$ cat src/rtl/dscr_frame_ctrl_pkg.sv
// Shared types and defaults for the descrambler frame controller.
// Used by dscr_frame_ctrl and dscr_stats.
package dscr_ctrl_pkg;

    typedef enum logic [1:0] {
        ST_HUNT    = 2'd0,
        ST_PAYLOAD = 2'd1,
        ST_HEADER  = 2'd2
    } state_t;

    localparam logic [17:0] DSCR_SEED_X_DEF = 18'h00001;
    localparam logic [17:0] DSCR_SEED_Y_DEF = 18'h3FFFF;
    localparam logic [15:0] DSCR_HDR_DEF    = 16'hFFFF;

    function automatic logic [15:0] sat_inc16(input logic [15:0] v);
        return (v == 16'hFFFF) ? v : v + 16'd1;
    endfunction

endpackage

$ cat src/rtl/dscr_frame_ctrl_stats.sv
// Saturating good/bad header counters; built only when DSCR_FRAME_STATS_EN is defined.
// Counters clear on reset only.
module dscr_stats
    import dscr_ctrl_pkg::*;
(
    input  logic        clk,
    input  logic        reset,
    input  logic        i_good,
    input  logic        i_bad,
    output logic [15:0] o_frames,
    output logic [15:0] o_misses
);

    logic [15:0] r_frames;
    logic [15:0] r_misses;

    always_ff @(posedge clk or negedge reset) begin
        if (!reset) begin
            r_frames <= '0;
            r_misses <= '0;
        end else begin
            if (i_good) r_frames <= sat_inc16(r_frames);
            if (i_bad)  r_misses <= sat_inc16(r_misses);
        end
    end

    assign o_frames = r_frames;
    assign o_misses = r_misses;

endmodule

$ cat src/rtl/dscr_frame_ctrl.sv
// Frame sequencer for the PL descrambler: header hunt, flywheel lock, payload stepping
// and seed loading. Optional statistics are enabled by the macro DSCR_FRAME_STATS_EN.
module dscr_frame_ctrl
    import dscr_ctrl_pkg::*;
#(
    parameter int                DATA_W      = 16,
    parameter logic [DATA_W-1:0] HDR_PATTERN = DATA_W'(DSCR_HDR_DEF),
    parameter int                HDR_WORDS   = 4,
    parameter int                FRAME_LEN   = 1024,
    parameter int                LEN_W       = 11,
    parameter int                LOCK_MISS   = 2
) (
    input  logic              clk,
    input  logic              reset,
    input  logic [DATA_W-1:0] in_data,
    input  logic              in_valid,
    input  logic [17:0]       cfg_seed_x,
    input  logic [17:0]       cfg_seed_y,
    input  logic              cfg_update,
    output logic [DATA_W-1:0] out_data,
    output logic              dsc_step,
    output logic              dsc_load,
    output logic [17:0]       seed_x,
    output logic [17:0]       seed_y,
    output logic              frame_start,
    output logic              frame_end,
    output logic              locked,
    output logic              lock_lost,
    output logic [15:0]       stat_frames,
    output logic [15:0]       stat_misses,
    output logic [1:0]        dbg_state
);

    localparam int HDR_W  = $clog2(HDR_WORDS + 1);
    localparam int MISS_W = $clog2(LOCK_MISS + 1);
    localparam logic [HDR_W-1:0]  HDR_LAST  = HDR_W'(HDR_WORDS - 1);
    localparam logic [LEN_W-1:0]  LEN_LAST  = LEN_W'(FRAME_LEN - 1);
    localparam logic [MISS_W-1:0] MISS_LAST = MISS_W'(LOCK_MISS - 1);

    state_t              r_state;
    state_t              w_state_nxt;
    logic [HDR_W-1:0]    r_hdr_cnt,  w_hdr_cnt_nxt;
    logic                r_hdr_bad,  w_hdr_bad_nxt;
    logic [LEN_W-1:0]    r_pay_cnt,  w_pay_cnt_nxt;
    logic [MISS_W-1:0]   r_miss_cnt, w_miss_nxt;
    logic                r_locked,   w_locked_nxt;
    logic                w_step_nxt, w_load_nxt, w_fe_nxt, w_lost_nxt;
    logic                w_good_hdr, w_bad_hdr;
    logic                w_match, w_bad_any;

    logic [DATA_W-1:0]   r_out_data;
    logic                r_step, r_load, r_fe, r_lost;
    logic [17:0]         r_shadow_x, r_shadow_y;
    logic [17:0]         r_seed_x,   r_seed_y;

    always_ff @(posedge clk or negedge reset) begin
        if (!reset) r_state <= ST_HUNT;
        else        r_state <= w_state_nxt;
    end

    assign w_match   = (in_data == HDR_PATTERN);
    assign w_bad_any = r_hdr_bad | ~w_match;

    always_comb begin
        w_state_nxt   = r_state;
        w_hdr_cnt_nxt = r_hdr_cnt;
        w_hdr_bad_nxt = r_hdr_bad;
        w_pay_cnt_nxt = r_pay_cnt;
        w_miss_nxt    = r_miss_cnt;
        w_locked_nxt  = r_locked;
        w_step_nxt    = 1'b0;
        w_load_nxt    = 1'b0;
        w_fe_nxt      = 1'b0;
        w_lost_nxt    = 1'b0;
        w_good_hdr    = 1'b0;
        w_bad_hdr     = 1'b0;
        if (in_valid) begin
            case (r_state)
                ST_HUNT: begin
                    if (!w_match) begin
                        w_hdr_cnt_nxt = '0;
                    end else if (r_hdr_cnt == HDR_LAST) begin
                        w_hdr_cnt_nxt = '0;
                        w_locked_nxt  = 1'b1;
                        w_load_nxt    = 1'b1;
                        w_miss_nxt    = '0;
                        w_good_hdr    = 1'b1;
                        w_state_nxt   = ST_PAYLOAD;
                    end else begin
                        w_hdr_cnt_nxt = r_hdr_cnt + 1'b1;
                    end
                end
                ST_PAYLOAD: begin
                    // Header-looking words here are ordinary data.
                    w_step_nxt = 1'b1;
                    if (r_pay_cnt == LEN_LAST) begin
                        w_fe_nxt      = 1'b1;
                        w_pay_cnt_nxt = '0;
                        w_hdr_cnt_nxt = '0;
                        w_hdr_bad_nxt = 1'b0;
                        w_state_nxt   = ST_HEADER;
                    end else begin
                        w_pay_cnt_nxt = r_pay_cnt + 1'b1;
                    end
                end
                ST_HEADER: begin
                    if (r_hdr_cnt != HDR_LAST) begin
                        w_hdr_cnt_nxt = r_hdr_cnt + 1'b1;
                        w_hdr_bad_nxt = w_bad_any;
                    end else begin
                        w_hdr_cnt_nxt = '0;
                        w_hdr_bad_nxt = 1'b0;
                        if (!w_bad_any) begin
                            w_miss_nxt  = '0;
                            w_load_nxt  = 1'b1;
                            w_good_hdr  = 1'b1;
                            w_state_nxt = ST_PAYLOAD;
                        end else if (r_miss_cnt == MISS_LAST) begin
                            w_miss_nxt   = '0;
                            w_locked_nxt = 1'b0;
                            w_lost_nxt   = 1'b1;
                            w_bad_hdr    = 1'b1;
                            w_state_nxt  = ST_HUNT;
                        end else begin
                            // Flywheel: keep lock and start the frame anyway.
                            w_miss_nxt  = r_miss_cnt + 1'b1;
                            w_load_nxt  = 1'b1;
                            w_bad_hdr   = 1'b1;
                            w_state_nxt = ST_PAYLOAD;
                        end
                    end
                end
                default: begin
                    w_state_nxt   = ST_HUNT;
                    w_hdr_cnt_nxt = '0;
                    w_pay_cnt_nxt = '0;
                end
            endcase
        end
    end

    always_ff @(posedge clk or negedge reset) begin
        if (!reset) begin
            r_hdr_cnt  <= '0;
            r_hdr_bad  <= 1'b0;
            r_pay_cnt  <= '0;
            r_miss_cnt <= '0;
            r_locked   <= 1'b0;
            r_step     <= 1'b0;
            r_load     <= 1'b0;
            r_fe       <= 1'b0;
            r_lost     <= 1'b0;
            r_out_data <= '0;
            r_shadow_x <= DSCR_SEED_X_DEF;
            r_shadow_y <= DSCR_SEED_Y_DEF;
            r_seed_x   <= DSCR_SEED_X_DEF;
            r_seed_y   <= DSCR_SEED_Y_DEF;
        end else begin
            r_hdr_cnt  <= w_hdr_cnt_nxt;
            r_hdr_bad  <= w_hdr_bad_nxt;
            r_pay_cnt  <= w_pay_cnt_nxt;
            r_miss_cnt <= w_miss_nxt;
            r_locked   <= w_locked_nxt;
            r_step     <= w_step_nxt;
            r_load     <= w_load_nxt;
            r_fe       <= w_fe_nxt;
            r_lost     <= w_lost_nxt;
            if (in_valid)   r_out_data <= in_data;
            if (cfg_update) begin
                r_shadow_x <= cfg_seed_x;
                r_shadow_y <= cfg_seed_y;
            end
            // Loads sample the shadow before any same-edge cfg_update lands.
            if (w_load_nxt) begin
                r_seed_x <= r_shadow_x;
                r_seed_y <= r_shadow_y;
            end
        end
    end

    assign out_data    = r_out_data;
    assign dsc_step    = r_step;
    assign dsc_load    = r_load;
    assign frame_start = r_load;
    assign frame_end   = r_fe;
    assign locked      = r_locked;
    assign lock_lost   = r_lost;
    assign seed_x      = r_seed_x;
    assign seed_y      = r_seed_y;
    assign dbg_state   = r_state;

`ifdef DSCR_FRAME_STATS_EN
    dscr_stats u_stats (
        .clk      (clk),
        .reset    (reset),
        .i_good   (w_good_hdr),
        .i_bad    (w_bad_hdr),
        .o_frames (stat_frames),
        .o_misses (stat_misses)
    );
`else
    logic w_unused_stats;
    assign w_unused_stats = w_good_hdr ^ w_bad_hdr;
    assign stat_frames    = '0;
    assign stat_misses    = '0;
`endif

endmodule

$ cat config.mk
export PLATFORM = asap7
export DESIGN_NAME = dscr_frame_ctrl
export DESIGN_NICKNAME = d
export VERILOG_FILES = /design/src/rtl/dscr_frame_ctrl_pkg.sv /design/src/rtl/dscr_frame_ctrl_stats.sv /design/src/rtl/dscr_frame_ctrl.sv
export SDC_FILE = /design/constraint.sdc
export NUM_CORES = 1
export LEC_CHECK = 0
export ABC_CLOCK_PERIOD_IN_PS = 320
export BUFFER_PORTS_ARGS = -buffer_cell BUFx4_ASAP7_75t_R
export CORE_AREA = 1 1 11.7 17.2
export CORNER = TC
export DETAILED_ROUTE_END_ITERATION = 7
export DIE_AREA = 0 0 12.7 18.2
export PLACE_DENSITY = 0.69
export SYNTH_ARGS = -nofsm -noshare
export SYNTH_HDL_FRONTEND = slang
export SYNTH_SLANG_ARGS = --single-unit
$ cat constraint.sdc
# times in ps, capacitances in fF
create_clock -name clk -period 320 [get_ports clk]
set_clock_uncertainty 20 [all_clocks]
set_input_delay 64 -clock clk [delete_from_list [all_inputs] [get_ports clk]]
set_output_delay 64 -clock clk [all_outputs]
set_load 1 [all_outputs]
Yosys cells after proc, flatten, opt, wreduce, memory -nomap -nowiden. Index checks and enable logic that the tools add are counted.

Flip-flop bits (word level): 112. Bits in latches: 0. RAM bits: 0. Bits in read-only memories: 0. Output and inout port bits: 92. Memories: 0.

Add/subtract/negate cells: 3. $mul: 0. Divide/modulo/power cells: 0. $lt $le $gt $ge: 0. Equality and inequality tests: 13. Shifts and indexed selects: 0. Multiplexer cells: 46. Bitwise operators: 3. Reduce and logical (&&, ||, !) cells: 10.

Operators by type and width (number): two-way mux 1 bit (25); one-hot mux 11 bit (2 select lines) (1); two-way mux 2 bit (9); == test 16 bit (second input constant) (1); two-way mux 3 bit (4); inequality test 2 bit (second input constant) (6); adder 11 x 1 -> 11 bit (second input constant) (1); == test 11 x 10 -> 1 bit (second input constant) (1); two-way mux 11 bit (1); AND reduction 5 bit (2); one-hot mux 3 bit (3 select lines) (1); AND reduction 7 bit (1); one-hot mux 1 bit (2 select lines) (3); one-hot mux 2 bit (3 select lines) (1); == test 2 x 1 -> 1 bit (second input constant) (2); one-hot mux 2 bit (2 select lines) (1); AND reduction 2 bit (2); nonzero test 2 bit (2); adder 3 x 1 -> 3 bit (second input constant) (1); == test 3 x 2 -> 1 bit (second input constant) (1); inequality test 3 x 2 -> 1 bit (second input constant) (1); AND reduction 3 bit (1); adder 2 x 1 -> 2 bit (second input constant) (1); == test 2 bit (second input constant) (1); other kinds (4) (5).

Depth between registers and ports, before layout. Gate-level depths: netlist of run 1.

Word-level depth: 7. Mapped depth: 8. Depth with buffers taken out: 6.

Least setup slack after synthesis of run 1. Ideal clock, no wire load.

Path kind: flip-flop to flip-flop. Start point: register r_pay_cnt[0]. End point: register r_pay_cnt[9]. Library setup time: 18.7 ps. Arrival: 268.9 ps. Data required time: 281.3 ps. Setup slack: 12.4 ps. Cell stages (with the launch flop): 6. Buffers on the path: 0. Cell sequence: DFFASRHQNx1 -> OR5x1 -> OR4x1 -> OR3x1 -> XOR2x2 -> AND2x2.

Cells in the longest elaborated chain, start to end: 3.

RTL lines: from (decl) (line dscr_frame_ctrl.sv:44) `logic [LEN_W-1:0] r_pay_cnt, w_pay_cnt_nxt;`; from (signal assigned) (line dscr_frame_ctrl.sv:161) `r_pay_cnt <= w_pay_cnt_nxt;`; adder 11 x 1 -> 11 bit / == test 11 x 10 -> 1 bit (equally long branches) (line dscr_frame_ctrl.sv:103, dscr_frame_ctrl.sv:96); two-way mux 11 bit * (line dscr_frame_ctrl.sv:96) `if (r_pay_cnt == LEN_LAST) begin`; one-hot mux 11 bit (2 select lines) * (line dscr_frame_ctrl.sv:78) `case (r_state)`.

Mark *: on every way between the ends. The rest lies on a longest branch, timed or not. A chain may end at the register's enable or synchronous reset.

Worst setup path after layout of run 1.
Start point: register r_hdr_cnt[1]. End point: register r_seed_y[16], in the netlist seed_y[16].

Cells in the longest elaborated chain, start to end: 5.

RTL lines: from (decl) (line dscr_frame_ctrl.sv:42) `logic [HDR_W-1:0] r_hdr_cnt, w_hdr_cnt_nxt;`; from (signal assigned) (line dscr_frame_ctrl.sv:159) `r_hdr_cnt <= w_hdr_cnt_nxt;`; == test 3 x 2 -> 1 bit (line dscr_frame_ctrl.sv:82) `end else if (r_hdr_cnt == HDR_LAST) begin`; two-way mux 1 bit (2 in a row); one-hot mux 1 bit (2 select lines) * (line dscr_frame_ctrl.sv:78); two-way mux 1 bit * (line dscr_frame_ctrl.sv:77) `if (in_valid) begin`; to (signal assigned) (line dscr_frame_ctrl.sv:176) `r_seed_y <= r_shadow_y;`; to (decl) (line dscr_frame_ctrl.sv:54) `logic [17:0] r_seed_x, r_seed_y;`.

Marked as above.

==> impl_metrics.py, run 1 <==
metrics = {
    "drt": {
        "vias": 5208,
        "wl_m3_um": 764,
        "drt_iter0_drc": 122,
        "wl_um": 1475,
        "remaining_drc_errors": 0,
        "vias_per_cell": 5.767,
        "wire_per_inst_um": 1.633,
        "wl_m4_um": 111,
        "wl_m2_um": 513,
        "firstDrtPassIters": 4,
        "ant_nets": 0,
    },
    "global_routing": {
        "grt_pass1_wl_um": 2405,
        "track_usage": 0.07895,
        "grt_max_degree": 37,
        "grt_remaining_overflow": 0,
        "grt_pass1_vias": 5148,
    },
    "power_and_ir_drop": {
        "p_sw_frac": 0.3259,
        "seqPwrFrac": 0.491,
        "p_int_mw": 0.4159,
        "p_sw_mw": 0.2011,
        "clock_power_share": 0.345,
        "total_power_mw": 0.6172,
        "pwr_density_cell_nw_per_um2": 6256,
        "ir_drop_v": 0.003097,
        "pwr-share-comb": 0.164,
        "leakage_nw": 76.19,
    },
    "clock_tree": {
        "cts_num_sinks": 112,
        "cts_tree": "done",
        "clkSlewWorstSetupHoldPaths_ps": 32,
        "ctsResizeCount": 0,
        "clk_latency_ps": 68,
        "cts-buffers-inserted": 9,
        "htree_levels": 3,
        "cts_root_buffer": "BUFx4",
        "clk_path_buf_depth": 2,
    },
    "placement": {
        "place_congestion": 0.5227,
        "dp_slack_ps": -20.91,
        "dp.final_hpwl_um": 1125,
        "port_buffers": 115,
    },
    "logic_synthesis": {
        "synth_cell_types": 28,
        "synth_area_leaders": "DFFASRHQNx1 56%, AO21x1 7.8%, OA21x2 5.3%, BUFx2 4.7%, NAND2x1 4.7%",
        "syn_inst": 505,
        "synth_comb_area_leader": "compound AO/OA/AOI/OAI gates",
        "synth-xor-area-share": 0.002133,
        "ys_seq_elements": 112,
        "synthesis.area_um2": 75.20,
        "synth-compound-area-share": 0.1632,
        "ys_warn_count": 1,
        "synth_top_area_cell": "DFFASRHQNx1",
        "netlist.area_leader.share": 0.5646,
        "synth_simple_gate_area_frac": 0.1557,
        "synth_adder_area_share": 0,
        "syn_area_per_cell_um2": 0.1489,
        "yosysSeqAreaShare": 0.5646,
    },
    "hold_path": {
        "hold_end": "r_shadow_x[3]",
        "worstHoldStart": "cfg_seed_x[3]",
        "min_path_type": "in2reg",
        "hold_depth": 3,
    },
    "timing": {
        "slew_headroom": 0.6830,
        "rsz0062_at_grt": "no",
        "worstMarginPinSlew_ps": 101.4,
        "fin_crit_ps": 311.9,
        "holdWs_ps": 14.94,
        "period_share": 0.9748,
        "hold_violations": 0,
        "tns_ps": 0,
        "fmax_ghz": 3.206,
        "layout_setup_ws_ps": 8.052,
        "drv_slew": 0,
        "finalSetupViolations": 0,
    },
    "setup_path": {
        "worstRegToRegCells": 7,
        "reg2reg_to": "seed_y[16]",
        "cp-end-kind": "register",
        "worstPathRequired_ps": 352,
        "rrSetupSlack_ps": 8,
        "critPathKind": "reg2reg",
        "worstPathMaxFanout": 26,
        "r2r_start": "r_hdr_cnt[1]",
        "worstPathArrival_ps": 344,
        "startpoint_type": "register",
    },
    "floorplanning": {
        "die_x_um": 12.70,
        "pin_count": 148,
        "die_h_um": 18.20,
        "start_util": 0.4438,
        "core_um2": 169.5,
        "rows": 59,
        "dieArea_um2": 231.1,
    },
    "cells_and_area": {
        "drive_above_1_share": 0.3350,
        "nNetsFinal": 837,
        "area_growth_pct": 31.17,
        "n_antenna_cell": 0,
    },
    "status": {
        "status": "complete, no violations",
    },
    "flow_run": {
        "cap_viol_max_count": 0,
    },
}
cell usage after synthesis (all sizes together):
master and number:
AND4 6, AND2 22, OA21 39, INV 80, OR3 5, OR2 1
AND5 4, AOI21 2, NOR2 38, AO31 1, OR5 3, AO22 7
AO21 69, OR4 3, AND3 8, NAND2 40, TIEHI 1, OAI21 4
OAI22 1, BUF 55, XOR2 1, OA211 2, TIELO 1, DFFASRHQN 112
timing repair:
action	in CTS	in global routing
setup buffers	0	0
hold endpoints to repair	52	1
hold buffers	37	1
flip-flops by register name, summed over array words and instances (netlist names):
| name | count |
|---|---|
| dbg_state | 2 |
| dsc_load | 1 |
| dsc_step | 1 |
| frame_end | 1 |
| lock_lost | 1 |
| locked | 1 |
| out_data | 16 |
| r_hdr_bad | 1 |
| r_hdr_cnt | 3 |
| r_miss_cnt | 2 |
| r_pay_cnt | 11 |
| r_shadow_x | 18 |
| r_shadow_y | 18 |
| seed_x | 18 |
| seed_y | 18 |
cells in the final DEF, fill, tap and decap left out:
master	n
OA211x2	2
OR3x1	5
AO21x1	67
AND4x1	6
NAND2x1	40
TIELOx1	32
INVx2	2
AND5x1	4
DFFASRHQNx1	112
INVx1	78
BUFx2	38
OR5x1	3
INVx6	2
TIEHIx1	112
BUFx6f	8
INVx4	3
AND2x2	22
OR4x1	3
OAI21x1	4
OA21x2	39
BUFx10	1
NOR2x1	38
AO31x2	1
BUFx3	17
AO22x1	7
BUFx4	124
AND3x1	8
OAI22x1	1
OR2x2	1
AOI21x1	2
XOR2x2	1
AO21x2	2
cell type report:
cell class | count | area [µm²]
Inverter | 80 | 3.528
Multi-Input combinational cell | 256 | 24.14
Clock buffer | 10 | 1.123
Clock inverter | 5 | 0.4957
Tap cell | 118 | 3.441
Timing Repair Buffer | 178 | 17.16
Tie cell | 144 | 6.299
Sequential cell | 112 | 42.46
Fill cell | 911 | 70.82
cells by family (layout without fill, tap and decap cells):
family / Yosys count / in the layout
buf+inv: 135 / 273
simple gates: 130 / 130
compound gates: 125 / 125
flops: 112 / 112
other cells: 2 / 144
xor+xnor: 1 / 1
critical path, cell delays in order, from the launching register on:
cell         delay, ps
DFFASRHQNx1         72
INVx1               17
AND3x1              26
AND2x2              28
OA211x2             49
BUFx6f              32
NAND2x1             19
OA21x2              23
power by group through the flow:
stage	clock (mW)	combinational, mW	sequential, mW
3_5_place_dp	0	0.0925	0.313
6_report	0.213	0.101	0.303
3_3_place_gp	0	0.0919	0.312
2_1_floorplan	0	0.0557	0.312
4_1_cts	0.217	0.101	0.304
5_1_grt	0.230	0.107	0.304
per-stage QoR:
step | utilization | area (µm²) | std cells
after global routing | 0.5821 | 98.65 | 903
after global placement | 0.5562 | 94.26 | 850
final | 0.5821 | 98.65 | 903
after detailed placement | 0.5562 | 94.26 | 850
after CTS | 0.5817 | 98.58 | 902
after floorplan | - | 81.41 | 647
per-layer routing:
| metal | part of all wire | track usage |
|---|---|---|
| M2 | 0.35 | 0.1601 |
| M3 | 0.52 | 0.1677 |
| M4 | 0.075 | 0.02376 |
| M5 | 0.058 | 0.03502 |
| M6 | 0 | 0 |
| M7 | 0 | 0 |
how the worst max path moves through the flow:
stage | start | end | slack (ps) | cells past startpoint
floorplan | r_pay_cnt[0] | r_pay_cnt[9] | 12 | 5
global placement | in_data[12] | seed_y[15] | -18 | 7
detailed placement | in_data[12] | seed_y[15] | -21 | 7
CTS | dbg_state[1] | dbg_state[1] | 10 | 3
global route | r_hdr_cnt[1] | seed_y[16] | 3 | 7
finish | r_hdr_cnt[1] | seed_y[16] | 8 | 7
(Power assumes the default switching activity.)
==> run 2: changes to the inputs <==
--- a/config.mk
+++ b/config.mk
@@ -5,13 +5,13 @@
 export SDC_FILE = /design/constraint.sdc
 export NUM_CORES = 1
 export LEC_CHECK = 0
-export ABC_CLOCK_PERIOD_IN_PS = 320
+export ABC_CLOCK_PERIOD_IN_PS = 280
 export BUFFER_PORTS_ARGS = -buffer_cell BUFx4_ASAP7_75t_R
-export CORE_AREA = 1 1 11.7 17.2
+export CORE_AREA = 1 1 16.6 12.2
 export CORNER = TC
 export DETAILED_ROUTE_END_ITERATION = 7
-export DIE_AREA = 0 0 12.7 18.2
-export PLACE_DENSITY = 0.69
+export DIE_AREA = 0 0 17.6 13.2
+export PLACE_DENSITY = 0.72
 export SYNTH_ARGS = -nofsm -noshare
 export SYNTH_HDL_FRONTEND = slang
 export SYNTH_SLANG_ARGS = --single-unit
==> constraint.sdc (replaced) <==
# times in ps, capacitances in fF
create_clock -name clk -period 280 [get_ports clk]
set_clock_uncertainty 20 [all_clocks]
set_input_delay 56 -clock clk [delete_from_list [all_inputs] [get_ports clk]]
set_output_delay 56 -clock clk [all_outputs]
set_load 1 [all_outputs]
==> run 2 against run 1 <==
Net effect:
- the flow now finishes with violations (negative setup slack)
- via count up 4.8%
- sequential cell count did not move
- total power increased by 19%
- sequential share of layout area down 2.8 points
- die area grew 0.51%
- routed wire length grew 8.1%
- critical path depth grew 4
- worst setup slack worse by 29 ps
- cell count grew 0.44%
- combinational power increased by 15%
- fmax is 3.8% higher
- core utilization rose by 3.0 points
==> impl_metrics.py, run 2 (synthesized netlist as in run 1, its figures left out) <==
metrics = {
    "hold_path": {
        "min_path_type": "in2async",
    },
    "clock_tree": {
        "clk_path_buf_depth": 2,
        "cts-buffers-inserted": 9,
        "cts_root_buffer": "BUFx4",
        "cts_tree": "done",
        "cts_num_sinks": 112,
        "htree_levels": 3,
        "clkSlewWorstSetupHoldPaths_ps": 33,
        "clk_latency_ps": 69,
    },
    "drt": {
        "dr.max_layer_used": "M5",
        "ant_nets": 0,
        "wire_per_inst_um": 1.757,
        "wl_m2_um": 579,
        "drt_iter0_drc": 87,
        "firstDrtPassIters": 4,
        "remaining_drc_errors": 0,
        "wl_um": 1594,
        "wl_m4_um": 168,
        "vias": 5460,
        "wl_m3_um": 771,
        "vias_per_cell": 6.020,
    },
    "setup_path": {
        "startpoint": "r_hdr_cnt[0]",
        "critPathKind": "reg2reg",
        "r2r_start": "r_hdr_cnt[0]",
        "worstPathArrival_ps": 331,
        "worstPathRequired_ps": 310,
        "critPathMostFrequentCell": "BUFx3",
        "cp-end-kind": "register",
        "slowest_stage": "DFFASRHQNx1",
        "worstPathMaxFanout": 2,
        "startpoint_type": "register",
        "cp_cell_sequence": "INVx1 -> BUFx3 -> BUFx3 -> BUFx3 -> BUFx3 -> BUFx3 -> BUFx3 -> BUFx3 -> BUFx6f -> AND4x1 -> AO21x1",
        "worstRegToRegCells": 11,
        "max_stage_delay_ps": 69,
    },
    "power_and_ir_drop": {
        "ir_drop_v": 0.002999,
        "pwr_density_cell_nw_per_um2": 6959,
        "leakage_nw": 93.31,
        "total_power_mw": 0.7333,
    },
    "timing": {
        "finalSetupViolations": 43,
        "slew_headroom": 0.5321,
        "fmax_ghz": 3.328,
        "rsz0062_at_grt": "yes",
        "period_share": 1.073,
        "drv_slew": 0,
        "worstMarginPinSlew_ps": 149.7,
        "holdWs_ps": 4.697,
        "fin_crit_ps": 300.5,
        "layout_setup_ws_ps": -20.48,
        "hold_violations": 0,
    },
    "cells_and_area": {
        "n_antenna_cell": 0,
        "nNetsFinal": 876,
        "final_common_cell": "BUFx4",
        "layout_common_cells": "122 x BUFx4, 112 x DFFASRHQNx1, 112 x TIEHIx1, 77 x INVx1, 67 x AO21x1",
        "drive_above_1_share": 0.4145,
        "n_fill_cell": 886,
        "area_growth_pct": 40.13,
    },
    "floorplanning": {
        "core_um2": 172.2,
        "rows": 41,
        "die_x_um": 17.60,
        "dieArea_um2": 232.3,
        "start_util": 0.4368,
        "die_h_um": 13.20,
        "pin_count": 148,
    },
    "global_routing": {
        "grt_remaining_overflow": 0,
        "grt_pass1_wl_um": 2628,
        "grt_max_degree": 59,
        "track_usage": 0.08710,
        "grt_pass1_vias": 5416,
    },
    "placement": {
        "dp_slack_ps": -47.69,
        "dp.final_hpwl_um": 1133,
        "port_buffers": 115,
        "place_congestion": 0.5392,
    },
    "flow_run": {
        "cap_viol_max_count": 0,
    },
    "status": {
        "violations": "negative setup slack",
        "status": "finished, violations left",
    },
}
-- run 2: timing repair --
action,CTS,global route
pin swaps,7,7
hold endpoints to repair,52,2
setup buffers,15,2
cloned,7,0
resized for setup,23,14
setup endpoints to repair,46,48
hold buffers,38,1
-- run 2: area by class of cell --
type,instances,area [µm²],area share
sequential,112,42.46,0.4029
multi-input combinational,256,26.59,0.2524
timing repair buffer,217,22.19,0.2106
tie,144,6.299,0.05977
inverter,80,3.572,0.03390
tap,82,2.391,0.02269
clock buffer,12,1.443,0.01370
clock inverter,4,0.4374,0.004151
-- run 2: worst paths after layout --
path                       slack [ps]        endpoint
max                               -20    r_hdr_cnt[1]
max in group asynchronous         163   r_shadow_y[7]
min in group clk                    6  r_shadow_x[15]
max reg2reg                       -20    r_hdr_cnt[1]
min                                 5       seed_x[2]
min reg2reg                        49     out_data[7]
-- run 2: routing by layer --
metal | global-route usage | up-vias
M7 | 0 | -
M5 | 0.03237 | 0
M1 | - | 2055
M4 | 0.03433 | 90
M6 | 0 | 0
M3 | 0.1691 | 349
M2 | 0.1957 | 2966
-- run 2: worst max-delay path, delay by kind of cell, from the launching register on --
family / cells / cell delay (ps)
flip-flops: 1 / 69
buffers and inverters: 9 / 148
AND/OR/NAND/NOR: 1 / 26
AO/OA/AOI/OAI: 1 / 18
-- run 2: power breakdown --
| part | internal [mW] | total [mW] | switching, mW |
|---|---|---|---|
| Combinational | 0.0592 | 0.116 | 0.0569 |
| Sequential | 0.333 | 0.352 | 0.0195 |
| Clock | 0.104 | 0.265 | 0.161 |
| Total | 0.496 | 0.733 | 0.237 |
-- run 2: metrics by stage --
stage,util,setup TNS (ps),area (µm²),cells
4_1_cts,0.6066,-431.5,104.4,904
2_1_floorplan,-,-609.9,83.70,647
3_3_place_gp,0.5611,-1634,96.59,828
5_1_grt,0.6121,-794.0,105.4,907
6_report,0.6121,-597.9,105.4,907
3_5_place_dp,0.5611,-1784,96.59,828
